`src/rtl/seq_term_server_if.sv`:
```
// Request/response bundle between requesters, the response consumer and the
// recurrence term server.
interface seq_term_server_if #(
  parameter int NUM_REQ = 2,
  parameter int WIDTH   = 32,
  parameter int IDX_W   = 8
);
  localparam int ID_W = (NUM_REQ > 1) ? $clog2(NUM_REQ) : 1;

  logic [NUM_REQ-1:0]       req_valid;
  logic [NUM_REQ*IDX_W-1:0] req_index;
  logic [NUM_REQ-1:0]       req_ready;
  logic                     rsp_valid;
  logic                     rsp_ready;
  logic [ID_W-1:0]          rsp_id;
  logic [WIDTH-1:0]         rsp_data;
  logic                     rsp_ovf;

  // requesters plus response consumer
  modport master (
    output req_valid, req_index, rsp_ready,
    input  req_ready, rsp_valid, rsp_id, rsp_data, rsp_ovf
  );

  // term server
  modport slave (
    input  req_valid, req_index, rsp_ready,
    output req_ready, rsp_valid, rsp_id, rsp_data, rsp_ovf
  );
endinterface

```
`src/rtl/seq_term_server.sv`:
```
// Round-robin shared server for the recurrence t(n)=t(n-2)+t(n-3), seeds 0,1,1.
// A granted request loads the 3-register core, steps it n times, and returns
// r0 = t(n) mod 2^WIDTH with an exact overflow flag.
//
// state | meaning
// IDLE  | arbitrating, grant offered to first valid requester from rr pointer
// RUN   | stepping the core, counter holds remaining steps
// RESP  | response presented, waiting for rsp_ready
module seq_term_server #(
  parameter int NUM_REQ = 2,
  parameter int WIDTH   = 32,
  parameter int IDX_W   = 8
) (
  input  logic             clk,
  input  logic             reset,
  input  logic             clear,
  output logic             busy,
  seq_term_server_if.slave bus
);
  localparam int ID_W = (NUM_REQ > 1) ? $clog2(NUM_REQ) : 1;

  localparam logic [1:0] IDLE = 2'd0;
  localparam logic [1:0] RUN  = 2'd1;
  localparam logic [1:0] RESP = 2'd2;

  logic [1:0]       state;
  logic [ID_W-1:0]  rr_ptr;
  logic [ID_W-1:0]  job_id;
  logic [IDX_W-1:0] cnt;
  logic [WIDTH-1:0] r0, r1, r2;
  logic             o0, o1, o2;
  logic [WIDTH-1:0] rsp_data_q;
  logic             rsp_ovf_q;
  logic [ID_W-1:0]  rsp_id_q;

  logic [NUM_REQ-1:0] grant;
  logic [ID_W-1:0]    grant_id;
  logic               found;
  logic [IDX_W-1:0]   sel_index;
  logic [ID_W-1:0]    next_ptr;
  logic [WIDTH:0]     sum;
  int                 idx;

  // Round-robin search starting at rr_ptr; only offered in IDLE without clear.
  always_comb begin
    grant     = '0;
    grant_id  = '0;
    found     = 1'b0;
    sel_index = '0;
    idx       = 0;
    if (state == IDLE && !clear) begin
      for (int k = 0; k < NUM_REQ; k++) begin
        idx = int'(rr_ptr) + k;
        if (idx >= NUM_REQ) idx = idx - NUM_REQ;
        if (!found && bus.req_valid[idx]) begin
          found    = 1'b1;
          grant_id = ID_W'(idx);
        end
      end
    end
    if (found) begin
      grant[grant_id] = 1'b1;
      sel_index       = bus.req_index[grant_id*IDX_W +: IDX_W];
    end
  end

  assign next_ptr = (grant_id == ID_W'(NUM_REQ - 1)) ? '0 : grant_id + 1'b1;
  // extra bit catches the carry out of the step addition
  assign sum      = {1'b0, r0} + {1'b0, r1};

  assign bus.req_ready = grant;
  assign bus.rsp_valid = (state == RESP);
  assign bus.rsp_data  = rsp_data_q;
  assign bus.rsp_ovf   = rsp_ovf_q;
  assign bus.rsp_id    = rsp_id_q;
  assign busy          = (state != IDLE);

  // Sequencer, arbitration pointer, recurrence core and response registers.
  always_ff @(posedge clk or posedge reset) begin
    if (reset) begin
      state      <= IDLE;
      rr_ptr     <= '0;
      job_id     <= '0;
      cnt        <= '0;
      r0         <= '0;
      r1         <= WIDTH'(1);
      r2         <= WIDTH'(1);
      o0         <= 1'b0;
      o1         <= 1'b0;
      o2         <= 1'b0;
      rsp_data_q <= '0;
      rsp_ovf_q  <= 1'b0;
      rsp_id_q   <= '0;
    end else if (clear) begin
      // abort leaves pointer and core contents as they are
      state <= IDLE;
    end else begin
      case (state)
        IDLE: begin
          if (found) begin
            job_id <= grant_id;
            cnt    <= sel_index;
            r0     <= '0;
            r1     <= WIDTH'(1);
            r2     <= WIDTH'(1);
            o0     <= 1'b0;
            o1     <= 1'b0;
            o2     <= 1'b0;
            rr_ptr <= next_ptr;
            state  <= RUN;
          end
        end
        RUN: begin
          if (cnt != '0) begin
            r0  <= r1;
            r1  <= r2;
            r2  <= sum[WIDTH-1:0];
            o0  <= o1;
            o1  <= o2;
            o2  <= sum[WIDTH] | o0 | o1;
            cnt <= cnt - 1'b1;
          end else begin
            rsp_data_q <= r0;
            rsp_ovf_q  <= o0;
            rsp_id_q   <= job_id;
            state      <= RESP;
          end
        end
        RESP: begin
          if (bus.rsp_ready) state <= IDLE;
        end
        default: state <= IDLE;
      endcase
    end
  end
endmodule

```
`src/flat_wrapper.sv`:
```
// flat-port wrapper written by rule: the top's interface ports become plain ports
module seq_term_server_flat 
#(
  parameter int NUM_REQ = 2,
  parameter int WIDTH   = 32,
  parameter int IDX_W   = 8
)
  (clk, reset, clear, busy, bus_req_valid, bus_req_index, bus_rsp_ready, bus_req_ready, bus_rsp_valid, bus_rsp_id, bus_rsp_data, bus_rsp_ovf);
  seq_term_server_if #(.NUM_REQ(NUM_REQ), .WIDTH(WIDTH), .IDX_W(IDX_W)) bus_i ();
  input  logic clk;
  input  logic reset;
  input  logic clear;
  output logic busy;
  input wire logic [$bits(bus_i.req_valid)-1:0] bus_req_valid;
  input wire logic [$bits(bus_i.req_index)-1:0] bus_req_index;
  input wire logic [$bits(bus_i.rsp_ready)-1:0] bus_rsp_ready;
  output wire logic [$bits(bus_i.req_ready)-1:0] bus_req_ready;
  output wire logic [$bits(bus_i.rsp_valid)-1:0] bus_rsp_valid;
  output wire logic [$bits(bus_i.rsp_id)-1:0] bus_rsp_id;
  output wire logic [$bits(bus_i.rsp_data)-1:0] bus_rsp_data;
  output wire logic [$bits(bus_i.rsp_ovf)-1:0] bus_rsp_ovf;
  assign bus_i.req_valid = bus_req_valid;
  assign bus_i.req_index = bus_req_index;
  assign bus_i.rsp_ready = bus_rsp_ready;
  assign bus_req_ready = bus_i.req_ready;
  assign bus_rsp_valid = bus_i.rsp_valid;
  assign bus_rsp_id = bus_i.rsp_id;
  assign bus_rsp_data = bus_i.rsp_data;
  assign bus_rsp_ovf = bus_i.rsp_ovf;
  seq_term_server #(.NUM_REQ(NUM_REQ), .WIDTH(WIDTH), .IDX_W(IDX_W)) u_core (.clk(clk), .reset(reset), .clear(clear), .busy(busy), .bus(bus_i));
endmodule
```
`config.mk`:
```
export PLATFORM = ihp-sg13g2
export DESIGN_NAME = seq_term_server_flat
export DESIGN_NICKNAME = d
export VERILOG_FILES = /design/src/rtl/seq_term_server_if.sv /design/src/rtl/seq_term_server.sv /design/src/flat_wrapper.sv
export SDC_FILE = /design/constraint.sdc
export NUM_CORES = 1
export LEC_CHECK = 0
export ABC_AREA = 1
export BUFFER_PORTS_ARGS = -buffer_cell sg13g2_buf_2
export CORE_ASPECT_RATIO = 0.8
export CORE_MARGIN = 25
export CORE_UTILIZATION = 45
export CTS_BUF_LIST = sg13g2_buf_4
export DETAILED_ROUTE_END_ITERATION = 16
export GPL_ROUTABILITY_DRIVEN = 0
export GPL_TIMING_DRIVEN = 0
export PLACE_DENSITY = 0.74
export SYNTH_ARGS = -nofsm -noshare
export SYNTH_HDL_FRONTEND = slang
export SYNTH_SLANG_ARGS = --single-unit
```
`constraint.sdc`:
```
create_clock -name clk -period 5 [get_ports clk]
set_input_delay 0.75 -clock clk [delete_from_list [all_inputs] [get_ports clk]]
set_output_delay 0.75 -clock clk [all_outputs]
set_load 0.01 [all_outputs]
```
`ihp-sg13g2_excerpts/config.mk`:
```
# Excerpt of ihp-sg13g2/config.mk
# The design's config.mk overrides what is set with ?=.
export DONT_USE_CELLS += \
sg13g2_lgcp_1 \
sg13g2_sighold \
sg13g2_slgcp_1 \
sg13g2_dfrbp_2
export MIN_ROUTING_LAYER    ?= Metal2
export MAX_ROUTING_LAYER    ?= Metal5
```
`ihp-sg13g2_excerpts/tech.lef`:
```
# Excerpt of ihp-sg13g2/lef/sg13g2_tech.lef
LAYER Metal2
  TYPE ROUTING ;
  DIRECTION VERTICAL ;
  PITCH 0.48 ;
  WIDTH 0.20 ;
END Metal2
LAYER Metal3
  TYPE ROUTING ;
  DIRECTION HORIZONTAL ;
  PITCH 0.42 ;
  WIDTH 0.20 ;
END Metal3
LAYER Metal4
  TYPE ROUTING ;
  DIRECTION VERTICAL ;
  PITCH 0.48 ;
  WIDTH 0.20 ;
END Metal4
LAYER Metal5
  TYPE ROUTING ;
  DIRECTION HORIZONTAL ;
  PITCH 0.42 ;
  WIDTH 0.20 ;
END Metal5
# Excerpt of ihp-sg13g2/lef/sg13g2_stdcell.lef
SITE CoreSite
  CLASS CORE ;
  SIZE 0.48 BY 3.78 ;
END CoreSite
```
`ihp-sg13g2_excerpts/setRC.tcl`:
```
# Excerpt of ihp-sg13g2/setRC.tcl
# kohm/um and pF/um, for estimates until the routed wires are extracted.
set_layer_rc -layer Metal2 -resistance 2.53519E-03 -capacitance 1.69121E-04
set_layer_rc -layer Metal3 -resistance 1.54329E-03 -capacitance 1.82832E-04
set_layer_rc -layer Metal4 -resistance 6.31424E-04 -capacitance 1.66454E-04
set_layer_rc -layer Metal5 -resistance 6.84051E-04 -capacitance 8.57431E-05
set_wire_rc -signal -resistance 2.07259E-03 -capacitance 1.73072E-04
set_wire_rc -clock -resistance 2.48603E-03 -capacitance 1.44812E-04
```
`ihp-sg13g2_excerpts/cells.lib`:
```
/* Parts of the Liberty data used for synthesis and timing (excerpt, values as in the source).
   Cells: for some kinds of gate, the type with the most instances after synthesis of run 1. It also
   covers part of the worst setup path after layout of run 1. Some of that path's arcs have their
   delay table, in full. The other tables are samples, cut to their first index points. Other cells,
   attributes and tables are omitted. */
/* ihp-sg13g2/lib/sg13g2_stdcell_typ_1p20V_25C.lib */
library (sg13g2_stdcell_typ_1p20V_25C) {
  delay_model : table_lookup;
  capacitive_load_unit (1,pf);
  leakage_power_unit : "1pW";
  time_unit : "1ns";
  voltage_unit : "1V";
  nom_temperature : 25;
  nom_voltage : 1.2;
  operating_conditions (sg13g2_stdcell_typ_1p20V_25C) {
    process : 1;
    temperature : 25;
    voltage : 1.2;
  }
  lu_table_template (TIMING_DELAY_7x7ds1) {
    variable_1 : input_net_transition;
    variable_2 : total_output_net_capacitance;
  }
  power_lut_template (passive_POWER_7x1ds1) {
    variable_1 : input_transition_time;
  }
  cell (sg13g2_dfrbpq_1) {
    area : 48.9888;
    cell_leakage_power : 510.516;
    pin (Q) {
      direction : "output";
      function : "IQ";
      max_capacitance : 0.3;
      timing () {
        related_pin : "CLK";
        timing_sense : non_unate;
        timing_type : rising_edge;
        cell_fall (TIMING_DELAY_7x7ds1) {
          index_1 ("0.0186, 0.0966, 0.174, 0.3294, 0.6408, 1.263, 2.5074");
          index_2 ("0.001, 0.0234, 0.039, 0.0648, 0.108, 0.18, 0.3");
          values ( \
            "0.154285, 0.209118, 0.243731, 0.300859, 0.396453, 0.555453, 0.820278", \
            "0.191894, 0.246853, 0.281603, 0.338701, 0.434144, 0.593605, 0.857955", \
            "0.217177, 0.272107, 0.306819, 0.363899, 0.459339, 0.618299, 0.883161", \
            "0.253708, 0.308658, 0.343414, 0.400468, 0.495945, 0.654813, 0.919667", \
            "0.304544, 0.359502, 0.394272, 0.451322, 0.546755, 0.705678, 0.97054", \
            "0.373717, 0.428682, 0.463415, 0.520528, 0.615938, 0.774976, 1.03977", \
            "0.460282, 0.51517, 0.549932, 0.607023, 0.702482, 0.861511, 1.12629" \
          );
        }
      }
    }
    pin (CLK) {
      direction : "input";
      capacitance : 0.00276968;
      internal_power () {
        rise_power (passive_POWER_7x1ds1) {
          index_1 ("0.0186, 0.0966");
          values ( \
            "0.0110468, 0.0106605" \
          );
        }
      }
    }
    pin (D) {
      direction : "input";
      capacitance : 0.00141962;
    }
    pin (RESET_B) {
      direction : "input";
      capacitance : 0.00508666;
    }
    ff (IQ,IQN) {
      clear : "RESET_B'";
      clocked_on : "CLK";
      next_state : "D";
    }
  }
  cell (sg13g2_inv_1) {
    area : 5.4432;
    cell_leakage_power : 63.0032;
    pin (Y) {
      direction : "output";
      function : "!(A)";
      max_capacitance : 0.3;
    }
    pin (A) {
      direction : "input";
      capacitance : 0.00286745;
    }
  }
  cell (sg13g2_inv_4) {
    area : 10.8864;
    pin (Y) {
      direction : "output";
      function : "!(A)";
      max_capacitance : 1.2;
      timing () {
        related_pin : "A";
        timing_sense : negative_unate;
        timing_type : combinational;
        cell_rise (TIMING_DELAY_7x7ds1) {
          index_1 ("0.0186, 0.0966, 0.174, 0.3294, 0.6408, 1.263, 2.5074");
          index_2 ("0.001, 0.0936, 0.156, 0.2592, 0.432, 0.72, 1.2");
          values ( \
            "0.01671, 0.0844096, 0.127816, 0.19952, 0.319393, 0.519524, 0.852236", \
            "0.031066, 0.126824, 0.17191, 0.243966, 0.363921, 0.563875, 0.897199", \
            "0.0379709, 0.16034, 0.210845, 0.285806, 0.406411, 0.6062, 0.939507", \
            "0.0459545, 0.212193, 0.275806, 0.363018, 0.491678, 0.694287, 1.02737", \
            "0.0547583, 0.287164, 0.373185, 0.487323, 0.642389, 0.864387, 1.20605", \
            "0.0626853, 0.384039, 0.507319, 0.662527, 0.868879, 1.14411, 1.53181", \
            "0.0663318, 0.503964, 0.678712, 0.903827, 1.19042, 1.56368, 2.05668" \
          );
        }
      }
    }
    pin (A) {
      direction : "input";
      capacitance : 0.0112211;
    }
  }
  cell (sg13g2_nand2_1) {
    area : 7.2576;
    cell_leakage_power : 81.2456;
    pin (Y) {
      direction : "output";
      function : "!(A*B)";
      max_capacitance : 0.3;
    }
    pin (A) {
      direction : "input";
      capacitance : 0.00288593;
    }
    pin (B) {
      direction : "input";
      capacitance : 0.00297812;
    }
  }
  cell (sg13g2_nand3_1) {
    area : 9.072;
    pin (Y) {
      direction : "output";
      function : "!(A*B*C)";
      max_capacitance : 0.3;
      timing () {
        related_pin : "A";
        timing_sense : negative_unate;
        timing_type : combinational;
        cell_fall (TIMING_DELAY_7x7ds1) {
          index_1 ("0.0186, 0.0966, 0.174, 0.3294, 0.6408, 1.263, 2.5074");
          index_2 ("0.001, 0.0234, 0.039, 0.0648, 0.108, 0.18, 0.3");
          values ( \
            "0.0439296, 0.180243, 0.273306, 0.426913, 0.684112, 1.11264, 1.82685", \
            "0.0694206, 0.217081, 0.310674, 0.464647, 0.722055, 1.15111, 1.86538", \
            "0.0856332, 0.252329, 0.347774, 0.502035, 0.759518, 1.18809, 1.90242", \
            "0.108146, 0.311207, 0.416124, 0.575859, 0.834069, 1.2623, 1.97746", \
            "0.140848, 0.401689, 0.527262, 0.708536, 0.98259, 1.41476, 2.12781", \
            "0.187646, 0.531913, 0.692326, 0.915855, 1.23504, 1.70455, 2.43509", \
            "0.254861, 0.712685, 0.926169, 1.21319, 1.61689, 2.17871, 2.99382" \
          );
        }
      }
    }
    pin (A) {
      direction : "input";
      capacitance : 0.00287977;
    }
    pin (B) {
      direction : "input";
      capacitance : 0.00300949;
    }
    pin (C) {
      direction : "input";
      capacitance : 0.00297917;
    }
  }
  cell (sg13g2_o21ai_1) {
    area : 9.072;
    cell_leakage_power : 126.64;
    pin (Y) {
      direction : "output";
      function : "!((A1+A2)*B1)";
      max_capacitance : 0.3;
    }
    pin (A1) {
      direction : "input";
      capacitance : 0.00337155;
    }
    pin (A2) {
      direction : "input";
      capacitance : 0.0033406;
    }
    pin (B1) {
      direction : "input";
      capacitance : 0.00320963;
    }
  }
}
```
# --- Word level (Yosys, flattened, before mapping) ---
# Index checks and enable logic that the tools add are counted.
op_classes:
  n_reduce_logical: 13
  magnitude_cmp: 6
  add_sub_neg: 6
  n_mul: 0
  n_div: 0
  eq_ne: 7
  n_mux: 44
  n_shift: 1
  bitwise_logic: 4
op_table:
  columns: ["operator", "n"]
  rows:
  - ["two-way mux 32 bit", 9]
  - ["case mux 32 bit (2 select lines)", 3]
  - ["less-than comparator 32 x 3 -> 1 bit, second input constant", 2]
  - ["adder 32 x 32 -> 33 bit", 1]
  - [">= comparator 32 x 3 -> 1 bit, second input constant", 1]
  - ["subtractor 32 x 3 -> 32 bit, second input constant", 1]
  - ["two-way mux 1 bit", 19]
  - ["two-way mux 8 bit", 2]
  - ["case mux 8 bit (2 select lines)", 1]
  - ["indexed part select 16 x 5 -> 8 bit", 1]
  - ["two-way mux 2 bit", 5]
  - ["AND reduction 3 bit", 3]
  - ["nonzero test 8 bit", 1]
  - ["subtractor 8 x 1 -> 8 bit, second input constant", 1]
  - ["!= test 3 bit, second input constant", 2]
  - ["case mux 1 bit (2 select lines)", 3]
  - ["case mux 2 bit (3 select lines)", 1]
  - ["!= test 2 x 1 -> 1 bit, second input constant", 2]
  - ["AND reduction 4 bit", 1]
  - ["nonzero test 2 bit", 2]
  - ["logical AND 1 bit", 3]
  - ["!= test 3 x 2 -> 1 bit, second input constant", 1]
  - ["subtractor 1 x 2 -> 3 bit, second input constant", 1]
  - ["adder 1 x 1 -> 2 bit, second input constant", 1]
  - ["other kinds (11)", 14]
word_totals:
  input_bits: 22
  ramBits: 0
  ff_bits: 145
  romBits: 0
  memories: 0
  word_cells: 94
  latchBits: 0
  out_inout_bits: 38

# --- Depth between registers and ports, before layout ---
# Gate-level depths: netlist of run 1.
depth:
  word_depth: 17
  depth_mapped: 37
  ltp_nobuf: 37

# --- Least setup slack after synthesis of run 1 ---
# OpenSTA, ideal clock, no wires.
synth_timing:
  kind: "register to register"
  start: "register u_core.r1[0]"
  end: "register u_core.r2[31]"
  path_stages_with_launch: 38
  arrival_time_ps: 2102
  synth_period_minus_slack_ps: 2219
  setup_slack_ps: 2781
  setup_ps: 117
  path_cell_list: "dfrbpq_1 -> inv_4 -> nand2_2 -> o21ai_1 -> nand2_2 -> nand2_2 -> nand2_2 -> nand2_2 -> nand3_1 -> nand2_2 -> nand3_1 -> nand2_2 -> nand2_1 -> nand2_2 -> nand2_2 -> nand2_1 -> nand2_2 -> nand2_2 -> (+2 left out) -> nand2_1 -> nand2_2 -> nand2_2 -> nand2_2 -> nand2_1 -> nand2_2 -> nand2_1 -> nand2_2 -> nand2_1 -> nand2_2 -> nand2_1 -> nand2_2 -> nand2_2 -> nand2_1 -> nand2_1 -> nand2_1 -> nand3_1 -> nand2_1"
synth_via:
  elab_chain_len: 3
synth_rtl:
  columns: ["element", "line_no", "rtl"]
  rows:
  - ["from (decl)", "seq_term_server.sv:30", "logic [WIDTH-1:0] r0, r1, r2;"]
  - ["from (signal assigned)", "seq_term_server.sv:116", "r1 <= r2;"]
  - ["adder 32 x 32 -> 33 bit", "seq_term_server.sv:69", "assign sum = {1'b0, r0} + {1'b0, r1};"]
  - ["two-way mux 32 bit", "seq_term_server.sv:114", "if (cnt != '0) begin"]
  - ["case mux 32 bit (2 select lines)", "seq_term_server.sv:98", "case (state)"]
  - ["to (signal assigned)", "seq_term_server.sv:117", "r2 <= sum[WIDTH-1:0];"]
  - ["to (decl)", "seq_term_server.sv:30", null]
# Every way passes these cells. The select of a mux whose other input is x is not followed.
# A chain may end at the register's enable or synchronous reset.

# --- Final worst setup path of run 1 ---
# Same ends and word-level chain as after synthesis.

# --- Use of the excerpt's cells after synthesis of run 1 ---
synth_cells_by_type:
  columns: ["cell_type", "n", "total_area_um2"]
  rows:
  - ["nand2_1", 189, 1371.7]
  - ["o21ai_1", 165, 1496.9]
  - ["dfrbpq_1", 145, 7103.4]
  - ["inv_1", 123, 669.5]
  - ["nand3_1", 19, 172.4]
  - ["inv_4", 7, 76.2]
  - ["types not in the excerpt (22)", 271, 2520.1]
  - ["total", 919, 13410.2]

# --- Slew, load and delay along the final worst setup path of run 1 ---
# With extracted wires. A load is pins plus wire; the timer also models wire resistance, so a delay can differ from the table's value at that load.
layout_launch:
  kind: "register to register"
  launch_clk_at_ns: 0.3933
layout_arcs:
  columns: ["cell_type", "arc", "edges", "wire_delay_in_ns", "input_slew_ns", "fanout", "load_pF", "arc_delay_ns"]
  rows:
  - ["dfrbpq_1", "CLK->Q", "rise->fall", 0.0000, 0.0397, 4, 0.0317, 0.2374]
  - ["inv_4", "A->Y", "fall->rise", 0.0006, 0.1027, 1, 0.0064, 0.0373]
  - ["nand2_2", "A->Y", "rise->fall", 0.0001, 0.0291, 2, 0.0118, 0.0548]
  - ["o21ai_1", "A2->Y", "fall->rise", 0.0001, 0.0528, 3, 0.0198, 0.2061]
  - ["nand2_2", "A->Y", "rise->fall", 0.0003, 0.2234, 2, 0.0105, 0.0982]
  - ["nand2_2", "A->Y", "fall->rise", 0.0000, 0.0727, 2, 0.0106, 0.0507]
  - ["nand2_2", "A->Y", "rise->fall", 0.0001, 0.0452, 2, 0.0124, 0.0618]
  - ["nand2_2", "A->Y", "fall->rise", 0.0001, 0.0513, 2, 0.0103, 0.0437]
  - ["nand3_1", "A->Y", "rise->fall", 0.0001, 0.0357, 2, 0.0126, 0.1212]
  - ["nand2_2", "A->Y", "fall->rise", 0.0002, 0.1242, 2, 0.0092, 0.0599]
  - ["nand3_1", "A->Y", "rise->fall", 0.0001, 0.0468, 1, 0.0088, 0.1023]
  - ["nand2_2", "A->Y", "fall->rise", 0.0002, 0.0964, 2, 0.0103, 0.0571]
  - ["(+14 left out)", null, null, null, null, null, null, null]
  - ["nand2_1", "A->Y", "rise->fall", 0.0002, 0.0488, 1, 0.0082, 0.0716]
  - ["nand2_2", "A->Y", "fall->rise", 0.0001, 0.0610, 3, 0.0155, 0.0556]
  - ["nand2_1", "A->Y", "rise->fall", 0.0002, 0.0504, 1, 0.0062, 0.0632]
  - ["nand2_2", "A->Y", "fall->rise", 0.0001, 0.0509, 3, 0.0131, 0.0481]
  - ["nand2_1", "A->Y", "rise->fall", 0.0002, 0.0446, 1, 0.0061, 0.0605]
  - ["nand2_2", "A->Y", "fall->rise", 0.0000, 0.0492, 2, 0.0112, 0.0445]
  - ["nand2_2", "A->Y", "rise->fall", 0.0001, 0.0420, 2, 0.0098, 0.0546]
  - ["nand2_1", "A->Y", "fall->rise", 0.0001, 0.0521, 2, 0.0071, 0.0517]
  - ["nand2_1", "A->Y", "rise->fall", 0.0001, 0.0434, 1, 0.0039, 0.0503]
  - ["nand2_1", "A->Y", "fall->rise", 0.0000, 0.0379, 1, 0.0033, 0.0352]
  - ["nand3_1", "A->Y", "rise->fall", 0.0000, 0.0326, 1, 0.0042, 0.0682]
  - ["nand2_1", "A->Y", "fall->rise", 0.0000, 0.0737, 1, 0.0025, 0.0430]
layout_capture:
  arrival_time_ns: 2.9236
  t_required_ns: 5.2687
  setup_slack_ns: 2.3451

==> results of run 1 <==
==> sequential cells by signal (all words and copies together), names as in the netlist <==
| signal | flops |
|---|---|
| u_core.bus.rsp_data | 32 |
| u_core.bus.rsp_id | 1 |
| u_core.bus.rsp_ovf | 1 |
| u_core.cnt | 8 |
| u_core.job_id | 1 |
| u_core.o0 | 1 |
| u_core.o1 | 1 |
| u_core.o2 | 1 |
| u_core.r0 | 32 |
| u_core.r1 | 32 |
| u_core.r2 | 32 |
| u_core.rr_ptr | 1 |
| u_core.state | 2 |
==> worst max-delay path by stage <==
stage | end | slack, ns | startpoint | cells past startpoint
after global placement | u_core.bus.rsp_data[2] | 0.60 | reset | 2
after floorplan | u_core.bus.rsp_data[0] | 1.57 | reset | 1
final | u_core.r2[31] | 2.35 | u_core.r1[0] | 37
after global routing | u_core.r2[31] | 1.99 | u_core.r1[0] | 37
after detailed placement | u_core.r2[31] | 2.39 | u_core.r1[0] | 37
after CTS | u_core.r2[31] | 2.33 | u_core.r1[0] | 37
==> per-stage QoR <==
stage	total power [mW]	hold slack (ns)	instances	area, um2
6_report	2.61	0.288	1099	15200
5_1_grt	2.70	0.299	1099	15200
4_1_cts	2.62	0.287	1099	15200
3_5_place_dp	1.95	0.280	1035	14400
3_3_place_gp	1.94	0.272	978	13900
2_1_floorplan	1.86	0.266	919	13400
==> cell type report <==
cell class / count / area [um2]
clock inverter: 15 / 81.6
timing repair buffer: 116 / 949
inverter: 149 / 884
buffer: 33 / 294
fill: 1702 / 14000
sequential: 145 / 7100
clock buffer: 49 / 711
multi-input combinational: 592 / 5130
==> layer usage <==
metal	vias up	share of wire, %	GRT usage (%)	wire (um)
Metal1	3383	-	-	-
Metal2	2734	50	15.2	12800
Metal3	76	49	13.2	12800
Metal4	0	1.1	0	284
Metal5	-	0	0	0
==> cell usage after synthesis (all sizes together) <==
library cell    n  area, um2
nand2         241       1940
o21ai         165       1500
inv           149        884
dfrbpq        145       7100
nor2           74        548
a21oi          50        454
buf            33        294
nand3          19        172
nand2b          7       74.4
nor2b           7       63.5
xor2            5       72.6
xnor2           4       58.1
a21o            3       38.1
a221oi          3       43.5
mux2            3       54.4
nor3            3       27.2
a22oi           2       21.7
and2            2       18.1
nand3b          2       25.4
and3            1       12.7
nand4           1       10.9
==> cells by family after synthesis <==
logic type,Yosys count,synth area share [%]
flops,145,53.0
mux,3,0.406
buf+inv,182,8.78
simple gates,357,21.6
compound gates,223,15.3
xor+xnor,9,0.974
==> power breakdown <==
group	total, mW	switching [mW]	internal, mW
Sequential	1.69	0.0297	1.66
Clock	0.675	0.308	0.366
Combinational	0.248	0.162	0.0858
==> critical path, delay by kind of cell, from the launching register on <==
kind	cells	cell delay (ns)
compound gates	1	0.21
buf+inv	1	0.04
flops	1	0.24
simple gates	35	2.04
==> impl_metrics.yaml, run 1 <==
clock_network:
  cts.repair.resized: 0
  clock_path_buffers: 3
  cts_inserted_buffers: 49
  hold_buffers: 0
  cts_tree: "built"
  clkSinkCount: 145
  post_cts.repair.setup_buffers: 0
  clkTransAtPathRegs_ns: 0.04
  clk-insertion-delay-late_ns: 0.40
  cts_max_level: 5
  cts_root_buf: "buf_4"
detailed_routing:
  detail-route-antenna-nets: 0
  drc: 0
  viasPerCell: 5.64
  num_vias: 6193
  wirelength_um: 25900
  post_drt_wl_per_cell_um: 23.6
  drt_iter0_drc: 251
  first_pass_iters: 4
floorplanning:
  die-area_mm2: 0.0497
  design.core.area_mm2: 0.0291
  num_io_pins: 60
  fp-row-count: 40
  die_y_um: 204
  die_width_um: 243
  start_util_pct: 46.1
  nWellTaps: 0
timing:
  fin_crit_ns: 2.65
  worst_slack_ns: 2.35
  min_period_over_period_pct: 53.1
  worst_pin_slew_ns: 0.310
  drv_fanout: 1
  rsz0062_at_grt: "no"
  finalMaxSlewViolations: 0
  finalSetupViolations: 0
  slew_headroom_pct: 87.6
  tns_ns: 0
  hold_viol_final: 0
  fin_skew_ns: 0.0154
  fmax_ghz: 0.377
grt:
  grt_max_degree: 17
  grt_overflow: 0
  antenna_found_initial: 0
  grt_pass1_vias: 6586
  grt_first_pass_wirelength_um: 41400
  grt_usage_pct: 7.05
logic_synthesis:
  syn-cell-area_mm2: 0.0134
  ys_ff_latch: 145
  synth-seq-area-share_pct: 53.0
  synth.distinct_cells: 28
  syn_avg_cell_area_um2: 14.6
  yosysWarningCount: 1
  synth_cells: 919
  syn-num-nets: 941
placed_design:
  preCtsSetupSlack_ns: 2.39
  place_hpwl_um: 20100
  port_buffers: 59
power:
  p_leak_nw: 937
  peakVddDrop_mv: 2.36
  power_density_mw_per_mm2: 172
critical_path:
  worstSetupPathType: "flip-flop to flip-flop"
  end_kind: "flip-flop"
  slowest_delay_ns: 0.24
  reg2reg_from: "u_core.r1[0]"
  reg2regPathDepth: 37
  cp_max_fo: 4
  reg2reg_slack_ns: 2.35
  crit_path_start_kind: "flip-flop"
  cpMostUsedCell: "nand2_2"
  required_ns: 5.27
  crit_path_top_delay_cell: "dfrbpq_1"
  crit_arrival_ns: 2.92
  rr_endpoint: "u_core.r2[31]"
run_status:
  status: "finished with violations"
  violations: "max-fanout violations"
flow_run:
  drv_cap: 0
hold_path:
  hp-class: "flip-flop to flip-flop"
  holdPathStages: 2
  hp-start: "u_core.bus.rsp_data[16]"
  min_to: "u_core.bus.rsp_data[16]"
cells_and_area:
  final_common_cell: "nand2_1"
  drive_gt1_share_pct: 17.6
  area_growth_pct: 13.0
  nets: 1108
  final_cell_mix: "nand2_1 (189), o21ai_1 (165), dfrbpq_1 (145)"
  diodes: 0
  postLayoutCoreUtil_pct: 52.1
(Power assumes the default switching activity.)
==> inputs of run 2 (changes only) <==
--- a/config.mk
+++ b/config.mk
@@ -14,7 +14,7 @@
 export DETAILED_ROUTE_END_ITERATION = 16
 export GPL_ROUTABILITY_DRIVEN = 0
 export GPL_TIMING_DRIVEN = 0
-export PLACE_DENSITY = 0.74
+export PLACE_DENSITY = 0.77
 export SYNTH_ARGS = -nofsm -noshare
 export SYNTH_HDL_FRONTEND = slang
 export SYNTH_SLANG_ARGS = --single-unit
==> constraint.sdc (replaced) <==
create_clock -name clk -period 2.13 [get_ports clk]
set_input_delay 0.3195 -clock clk [delete_from_list [all_inputs] [get_ports clk]]
set_output_delay 0.3195 -clock clk [all_outputs]
set_load 0.01 [all_outputs]
==> impl_metrics.yaml, run 2 (synthesis gave the netlist of run 1 again) <==
clock_network:
  hold_buffers: 0
  clkTransAtPathRegs_ns: 0.05
  cts_max_level: 5
  cts_inserted_buffers: 49
  cts_tree: "built"
  clock_path_buffers: 3
  clkSinkCount: 145
  cts_root_buf: "buf_4"
  clk-insertion-delay-late_ns: 0.39
timing:
  fin_hold_ws_ns: 0.195
  finalMaxSlewViolations: 0
  finalSetupViolations: 12
  min_period_over_period_pct: 122
  drv_fanout: 1
  worst_slack_ns: -0.468
  fin_skew_ns: 0.0145
  rsz0062_at_grt: "yes"
  slew_headroom_pct: 88.6
  hold_viol_final: 0
  worst_pin_slew_ns: 0.286
  fin_crit_ns: 2.60
  fmax_ghz: 0.385
detailed_routing:
  detail-route-antenna-nets: 0
  viasPerCell: 5.87
  drc: 0
  wirelength_um: 31300
  num_vias: 7223
  first_pass_iters: 4
  drt_iter0_drc: 407
  post_drt_wl_per_cell_um: 25.4
floorplanning:
  nWellTaps: 0
  fp-row-count: 40
  die-area_mm2: 0.0497
  start_util_pct: 46.1
  design.core.area_mm2: 0.0291
  die_y_um: 204
  die_width_um: 243
  num_io_pins: 60
critical_path:
  worstSetupPathType: "flip-flop to flip-flop"
  crit_start: "u_core.r0[0]"
  cp_max_fo: 4
  required_ns: 2.39
  end_kind: "flip-flop"
  cpMostUsedCell: "nand2_2"
  slowest_delay_ns: 0.22
  crit_arrival_ns: 2.86
  crit_path_top_delay_cell: "dfrbpq_2"
  crit_path_start_kind: "flip-flop"
  reg2reg_from: "u_core.r0[0]"
placed_design:
  port_buffers: 59
  place_hpwl_um: 20500
  dp_cells: 1035
grt:
  grt_overflow: 0
  grt_first_pass_wirelength_um: 50300
  grt_pass1_vias: 7556
  antenna_found_initial: 0
  grt_max_degree: 17
  grt_usage_pct: 8.71
cells_and_area:
  final_common_cell: "buf_1"
  diodes: 0
  area_growth_pct: 22.1
  final_cells: 1231
  nets: 1240
  n_fill_cell: 1610
  final_cell_mix: "buf_1 (193), nand2_1 (178), o21ai_1 (165)"
  drive_gt1_share_pct: 19.9
run_status:
  status: "finished with violations"
  violations: "max-fanout violations, negative setup slack"
flow_run:
  drv_cap: 0
power:
  power_density_mw_per_mm2: 384
  peakVddDrop_mv: 8.99
  p_leak_nw: 881
hold_path:
  hp-class: "input pin to flip-flop"
  hp-start: "bus_req_index[4]"
-- run 2: cell count changes in the layout (fill, tap and decap cells not counted), sizes merged --
cell / previous run / this run
buf: 198 / 330
-- run 2: timing repair --
action / 4_1_cts / 5_1_grt
setup endpoints to repair: 81 / 93
resized for setup: 31 / 33
pin swaps: 7 / 10
setup buffers: 206 / 28
-- run 2: final cells by class --
cell class	instances	area (um2)	share of cell area, %
clock buffer	49	711	4.34
inverter	149	887	5.42
timing repair buffer	248	2060	12.6
sequential	145	7110	43.4
buffer	33	307	1.87
clock inverter	15	81.6	0.499
multi-input combinational	592	5220	31.9
-- run 2: path summary, 6_finish.rpt --
| check | slack [ns] | endpoint | cells after the start |
|---|---|---|---|
| setup reg to reg | -0.47 | u_core.o2 | 36 |
| min in group asynchronous | 0.51 | u_core.r2[5] | 4 |
| setup / recovery | -0.47 | u_core.o2 | 36 |
| max in group asynchronous | 1.03 | u_core.bus.rsp_id | 6 |
| hold reg to reg | 0.29 | u_core.bus.rsp_data[19] | 2 |
| hold / removal | 0.20 | u_core.cnt[4] | 3 |
-- run 2: per-layer routing --
layer / vias up / global-route usage (%) / wire length (um)
Metal4: 7 / 0.950 / 2050
Metal2: 3267 / 20.5 / 15000
Metal3: 316 / 14.1 / 14200
Metal1: 3633 / - / -
Metal5: - / 0 / 72
-- run 2: worst max-delay path: cells and delay by family (launching register included) --
family | cells | cell delay (ns)
AND/OR/NAND/NOR | 35 | 2.06
flip-flops | 1 | 0.22
AO/OA/AOI/OAI | 1 | 0.19
-- run 2: through the flow --
stage	setup slack, ns	power [mW]	setup TNS, ns	util [%]	area, um2
after floorplan	-0.0886	4.35	-0.247	-	13400
after global placement	-0.415	4.53	-34.51	47.9	13900
after detailed placement	-0.515	4.59	-16.79	49.3	14400
after CTS	-0.386	6.26	-4.49	57.5	16700
after global routing	-0.630	6.49	-5.85	56.3	16400
final	-0.468	6.29	-3.74	56.3	16400
-- run 2: power by group --
group / total [mW] / internal [mW] / switching (mW)
combinational: 0.714 / 0.270 / 0.443
clock: 1.60 / 0.861 / 0.741
sequential: 3.97 / 3.89 / 0.0785
